$ cat src/rtl/l1_dcache_pkg.sv
// l1_dcache_pkg: shared state encodings and default geometry for the L1 data cache.
package l1_dcache_pkg;
    typedef enum logic [1:0] {DC_IDLE, DC_REFILL, DC_WRITE} dc_state_e;
    localparam int DC_SETS = 16;
    localparam int DC_WORDS = 4;
    localparam int DC_MEM_LAT = 2;
endpackage

$ cat src/rtl/l1_dcache_array.sv
// l1_dcache_array: tag/valid/data storage, one line read combinationally per cycle.
module l1_dcache_array
    import l1_dcache_pkg::*;
#(
    parameter int SETS = DC_SETS,
    parameter int WORDS = DC_WORDS,
    localparam int IB = $clog2(SETS),
    localparam int OB = $clog2(WORDS),
    localparam int TW = 12 - IB - OB
) (
    input  logic                   clock,
    input  logic                   reset,
    input  logic [IB-1:0]          index,
    output logic                   rd_valid,
    output logic [TW-1:0]          rd_tag,
    output logic [WORDS-1:0][31:0] rd_line,
    input  logic                   word_we,
    input  logic [OB-1:0]          word_off,
    input  logic [31:0]            word_data,
    input  logic                   line_we,
    input  logic [TW-1:0]          line_tag
);
    logic [SETS-1:0]          valid;
    logic [TW-1:0]            tags [SETS];
    logic [WORDS-1:0][31:0]   data [SETS];
    always_ff @(posedge clock or negedge reset) begin
        if (!reset) valid <= '0;
        else if (line_we) valid[index] <= 1'b1;
    end
    always_ff @(posedge clock) begin
        if (word_we) data[index][word_off] <= word_data;
        if (line_we) tags[index] <= line_tag;
    end
    assign rd_valid = valid[index];
    assign rd_tag = tags[index];
    assign rd_line = data[index];
endmodule

$ cat src/rtl/l1_dcache.sv
// l1_dcache: direct-mapped write-through no-write-allocate L1 data cache with word-serial refill.
module l1_dcache
    import l1_dcache_pkg::*;
#(
    parameter int SETS = DC_SETS,
    parameter int WORDS = DC_WORDS,
    parameter int MEM_LAT = DC_MEM_LAT
) (
    input  logic        clock,
    input  logic        reset,
    input  logic        cpu_ren,
    input  logic        cpu_wen,
    input  logic [31:0] cpu_addr,
    input  logic [31:0] cpu_din,
    output logic [31:0] cpu_dout,
    output logic        cpu_stall,
    output logic        mem_ren,
    output logic        mem_wen,
    output logic [31:0] mem_addr,
    output logic [31:0] mem_din,
    input  logic [31:0] mem_dout
);
    localparam int IB = $clog2(SETS);
    localparam int OB = $clog2(WORDS);
    localparam int TW = 12 - IB - OB;
    localparam int LW = MEM_LAT > 1 ? $clog2(MEM_LAT) : 1;
    dc_state_e state, state_n;
    logic [OB-1:0] word_cnt, word_n, word_off;
    logic [LW-1:0] lat_cnt, lat_n;
    logic [OB-1:0] offset;
    logic [IB-1:0] index;
    logic [TW-1:0] tag, rd_tag;
    logic rd_valid, hit, lat_last, word_we, line_we;
    logic [WORDS-1:0][31:0] rd_line;
    logic [31:0] word_data;
    assign offset = cpu_addr[OB-1:0];
    assign index = cpu_addr[OB+IB-1:OB];
    assign tag = cpu_addr[11:OB+IB];
    assign hit = rd_valid && rd_tag == tag;
    assign lat_last = lat_cnt == LW'(MEM_LAT - 1);
    l1_dcache_array #(.SETS(SETS), .WORDS(WORDS)) u_array (
        .clock(clock), .reset(reset), .index(index),
        .rd_valid(rd_valid), .rd_tag(rd_tag), .rd_line(rd_line),
        .word_we(word_we), .word_off(word_off), .word_data(word_data),
        .line_we(line_we), .line_tag(tag)
    );
    always_ff @(posedge clock or negedge reset) begin
        if (!reset) begin
            state <= DC_IDLE;
            word_cnt <= '0;
            lat_cnt <= '0;
        end else begin
            state <= state_n;
            word_cnt <= word_n;
            lat_cnt <= lat_n;
        end
    end
    always_comb begin
        state_n = state;
        word_n = word_cnt;
        lat_n = lat_cnt;
        cpu_stall = 1'b0;
        cpu_dout = '0;
        mem_ren = 1'b0;
        mem_wen = 1'b0;
        mem_addr = '0;
        mem_din = '0;
        word_we = 1'b0;
        word_off = offset;
        word_data = cpu_din;
        line_we = 1'b0;
        case (state)
            DC_IDLE: if (cpu_ren ^ cpu_wen) begin
                cpu_stall = 1'b1;
                word_n = '0;
                lat_n = '0;
                if (cpu_wen) begin
                    state_n = DC_WRITE;
                    word_we = hit;
                end else if (hit) begin
                    cpu_stall = 1'b0;
                    cpu_dout = rd_line[offset];
                end else state_n = DC_REFILL;
            end
            DC_REFILL: begin
                cpu_stall = 1'b1;
                mem_ren = 1'b1;
                mem_addr = 32'({tag, index, word_cnt});
                word_off = word_cnt;
                word_data = mem_dout;
                lat_n = lat_last ? '0 : lat_cnt + LW'(1);
                if (lat_last) begin
                    word_we = 1'b1;
                    word_n = word_cnt + OB'(1);
                    // the final word completes the line, so it becomes valid on the same edge
                    if (word_cnt == OB'(WORDS - 1)) begin
                        line_we = 1'b1;
                        state_n = DC_IDLE;
                    end
                end
            end
            DC_WRITE: begin
                mem_wen = 1'b1;
                mem_addr = cpu_addr;
                mem_din = cpu_din;
                cpu_stall = !lat_last;
                lat_n = lat_last ? '0 : lat_cnt + LW'(1);
                state_n = lat_last ? DC_IDLE : DC_WRITE;
            end
            default: state_n = DC_IDLE;
        endcase
        if (!reset) begin
            cpu_stall = 1'b0;
            cpu_dout = '0;
            word_we = 1'b0;
        end
    end
`ifndef SYNTHESIS
    always_ff @(posedge clock) begin
        if (reset && state == DC_IDLE && cpu_ren && cpu_wen)
            $display("l1_dcache error: simultaneous load and store at %h ignored", cpu_addr);
        if (reset && (cpu_ren || cpu_wen) && cpu_addr[31:12] != '0)
            $display("l1_dcache warning: address %h exceeds 12-bit word space", cpu_addr);
    end
`endif
endmodule

$ cat config.mk
export PLATFORM = ihp-sg13g2
export DESIGN_NAME = l1_dcache
export DESIGN_NICKNAME = d
export VERILOG_FILES = /design/src/rtl/l1_dcache_pkg.sv /design/src/rtl/l1_dcache_array.sv /design/src/rtl/l1_dcache.sv
export SDC_FILE = /design/constraint.sdc
export NUM_CORES = 2
export LEC_CHECK = 0
export ABC_AREA = 1
export BUFFER_PORTS_ARGS = -buffer_cell sg13g2_buf_4
export CORE_MARGIN = 24
export CORE_UTILIZATION = 55
export CTS_BUF_LIST = sg13g2_buf_2
export DETAILED_ROUTE_END_ITERATION = 7
export GPL_ROUTABILITY_DRIVEN = 0
export GPL_TIMING_DRIVEN = 1
export HOLD_SLACK_MARGIN = 0.02
export PLACE_DENSITY = 0.77
export RECOVER_POWER = 25
export SYNTH_ARGS = -nofsm -noshare
export SYNTH_HDL_FRONTEND = slang
export SYNTH_HIERARCHICAL = 1
export SYNTH_SLANG_ARGS = --single-unit
$ cat constraint.sdc
create_clock -name clock -period 1.9 [get_ports clock]
set_input_delay 0 -clock clock [delete_from_list [all_inputs] [get_ports clock]]
set_output_delay 0 -clock clock [all_outputs]
set_load 0.1 [all_outputs]
==> results.txt <==
Psw -> 0.0327 W
first-pass GRT wire length -> 710000 µm
DP HPWL -> 358000 µm
max frequency -> 360 MHz
top cells by count, synth -> 4355 x nand2_1, 2165 x dfrbpq_1, 2090 x o21ai_1, 1325 x nor2_1, 1087 x nand3_1
CP Class -> in -> out
Peak VDD IR -> 17.3 mV
drt total wl -> 483000 µm
most numerous cell in the Yosys netlist -> nand2_1
Clock Path Buffers -> 4
Synth area leader -> dfrbpq_1
clock network power share -> 14.6%
synth warn -> 4
initial drt markers -> 6453
antenna-violating nets left -> 0
post-route minimum period -> 2.78 ns
max incr delay on CP -> 0.42 ns
Initial Util -> 55.3%
Hold Fails Final Rpt -> 0
die footprint -> 0.425 mm²
final setup violation count -> 2178
switching share of power -> 24.6%
row cnt -> 159
GRT Residual Overflow -> 0
Layout area overhead -> 25.2%
measured slew at the worst slew-check pin -> 0.481 ns
Placed Area -> 0.230 mm²
IO Pins -> 199
share of post-route cells with drive strength above 1 -> 15.8%
CP Launch Type -> input pin
CP required -> 1.90 ns
n_taps -> 0
Worst-Skew Late Latency -> 0.99 ns
drt pass-1 iters -> 7
Die Width -> 652 µm
largest net degree at the start of global routing -> 17
H-tree levels -> 7
leak pwr -> 8620 nW
Die Y -> 652 µm
P_int -> 0.0999 W
post-synthesis instance area -> 0.200 mm²
average wire per standard cell -> 27.4 µm
antenna cells -> 0
CP arrival -> 2.78 ns
combinational share of power -> 19.6%
total power -> 0.133 W
Clock Sink Count -> 2165
DR vias -> 100000
port bufs -> 198
Worst Hold Class -> in -> out
Final TNS setup -> -569.31 ns
most used flip-flop cell after synthesis -> dfrbpq_1
maxcap violations -> 0
Yosys reg bits -> 2165
TritonCTS Buffers -> 650
CTS Root Cell -> buf_2
Layout Nets -> 17500
RSZ-0062 raised after global routing -> true
CTS tree -> built
pwr dens -> 528 mW/mm²
Worst setup EP type -> output pin
Syn Area/Cell -> 15.5 µm²
ranking of synthesized cells by area -> dfrbpq_1 53%, nand2_1 16%, o21ai_1 9.5%
vias per cell -> 5.68
Core Box Area -> 0.363 mm²
GRT Util Overall -> 13.9%
pins over their fanout limit -> 1
failing checks -> fanout limit, setup timing
outcome -> finished with violations
Cell variety after synth -> 27
share of the yosys chip area belonging to registers -> 52.9%
Yosys top cell area share -> 52.9%
Rel. slew slack -> 80.8%
period utilisation layout -> 146%
critical path fanouts, max -> 8
post-route setup slack -> -0.875 ns
design area -> 0.251 mm²
vias in the first global route -> 98100
DRC -> 0
max-slew violation count -> 0
cells after synthesis -> 12900
CP cell instances -> buf_4 > buf_1 > nor2_2 > dlygate4sd3_1 > inv_4 > buf_2 > buf_2 > buf_1 > buf_1 > nor2_1 > nor2_1 > nand2_1 > buf_4 > o21ai_1 > a21oi_1 > a21oi_1 > buf_2 > nor3_2 > buf_8
Clock Skew -> 0.0653 ns
initial antenna violation count -> 3
part of the power in registers -> 65.8%
Slowest cell on crit path -> dlygate4sd3_1
-- path summary, 6_finish.rpt --
kind                                      start              endpoint  cells past startpoint  slack, ns
hold reg to reg            u_array/data[2][108]  u_array/data[2][108]                      2       0.29
setup reg to reg                       state[1]   u_array/data[6][95]                     13      -0.54
max in group asynchronous                 reset     u_array/valid[11]                      7       0.53
hold / removal                     cpu_addr[19]          mem_addr[19]                      3       0.24
min in group asynchronous                 reset              state[1]                      4       0.56
setup / recovery                    cpu_addr[5]          cpu_dout[27]                     19      -0.88
-- power groups by stage --
stage          Clock (W)  Sequential [W]  Combinational (W)
5_1_grt           0.0211          0.0880             0.0286
2_1_floorplan          0          0.0864             0.0153
6_report          0.0194          0.0872             0.0260
4_1_cts           0.0188          0.0870             0.0249
3_3_place_gp           0          0.0878             0.0232
3_5_place_dp           0          0.0881             0.0240
-- placed cells by master, fill, tap and decap left out, types with 6 or more instances in the layout --
master and n:
inv_2 26, nand2_2 444, o21ai_1 2090, nor2b_1 144, a21oi_1 155, a21oi_2 13, nand3_1 1087, buf_4 440
nand2_1 3991, nor2b_2 52, inv_4 6, dlygate4sd3_1 192, buf_2 976, nor2_1 1285, buf_16 226, buf_1 1203
inv_1 316, buf_8 500, dfrbpq_1 2158, xnor2_1 6, nor3_2 32, dfrbpq_2 7, nor2_2 59, tiehi 2144
mux2_1 63, nand2b_1 19
-- layer usage --
metal | up-vias | wire length (µm) | track usage, %
Metal1 | 50400 | - | -
Metal2 | 46000 | 238000 | 33.0
Metal3 | 3683 | 215000 | 23.0
Metal4 | 55 | 29500 | 0.549
Metal5 | - | 426 | 0
-- area by class of cell --
type                       count  area, µm²
sequential                  2165     106000
multi-input combinational   9444      78100
clock buffer                 657       5960
timing repair buffer        2880      43200
inverter                      95        622
tie                         2144      15600
clock inverter               258       1440
fill                       16900     112000
-- worst max-delay path, delay by kind of cell --
kind	cells	cell delay, ns
buffers and inverters	11	1.96
AND/OR/NAND/NOR	5	0.43
AO/OA/AOI/OAI	3	0.35
-- cells by family (layout without fill, tap and decap cells) --
kind of cell	after synthesis	in the layout	synth area share (%)
flops	2165	2165	52.9
compound gates	2259	2259	10.2
simple gates	7115	7115	27.3
mux	63	63	0.570
other cells	1	2144	0.00362
buf+inv	1294	3890	8.98
xor+xnor	7	7	0.0507
-- what timing repair did --
action / CTS / global route
pin swaps: 69 / 62
gates resized for setup: 557 / 354
hold buffers: 165 / 27
setup buffers: 119 / 64
hold endpoints to repair: 2181 / 46
setup endpoints to repair: 2146 / 2151
-- metrics by stage --
stage                     hold WS [ns]  setup WS, ns  instances  utilization (%)
after detailed placement         0.212        -0.817      16400             63.5
final                            0.237        -0.875      17600             69.2
after global placement           0.212        -0.688      16400             63.5
after floorplan                 0.0970        -0.185      15000                -
after global routing            0.0251         -1.28      17600             69.2
after CTS                       0.0292        -0.982      17600             68.1
-- state kept, by name, summed over array words and instances (netlist names) --
| name | flops |
|---|---|
| lat_cnt | 1 |
| state | 2 |
| u_array/data | 2048 |
| u_array/tags | 96 |
| u_array/valid | 16 |
| word_cnt | 2 |
No activity file was read; power rests on OpenSTA's default activity.
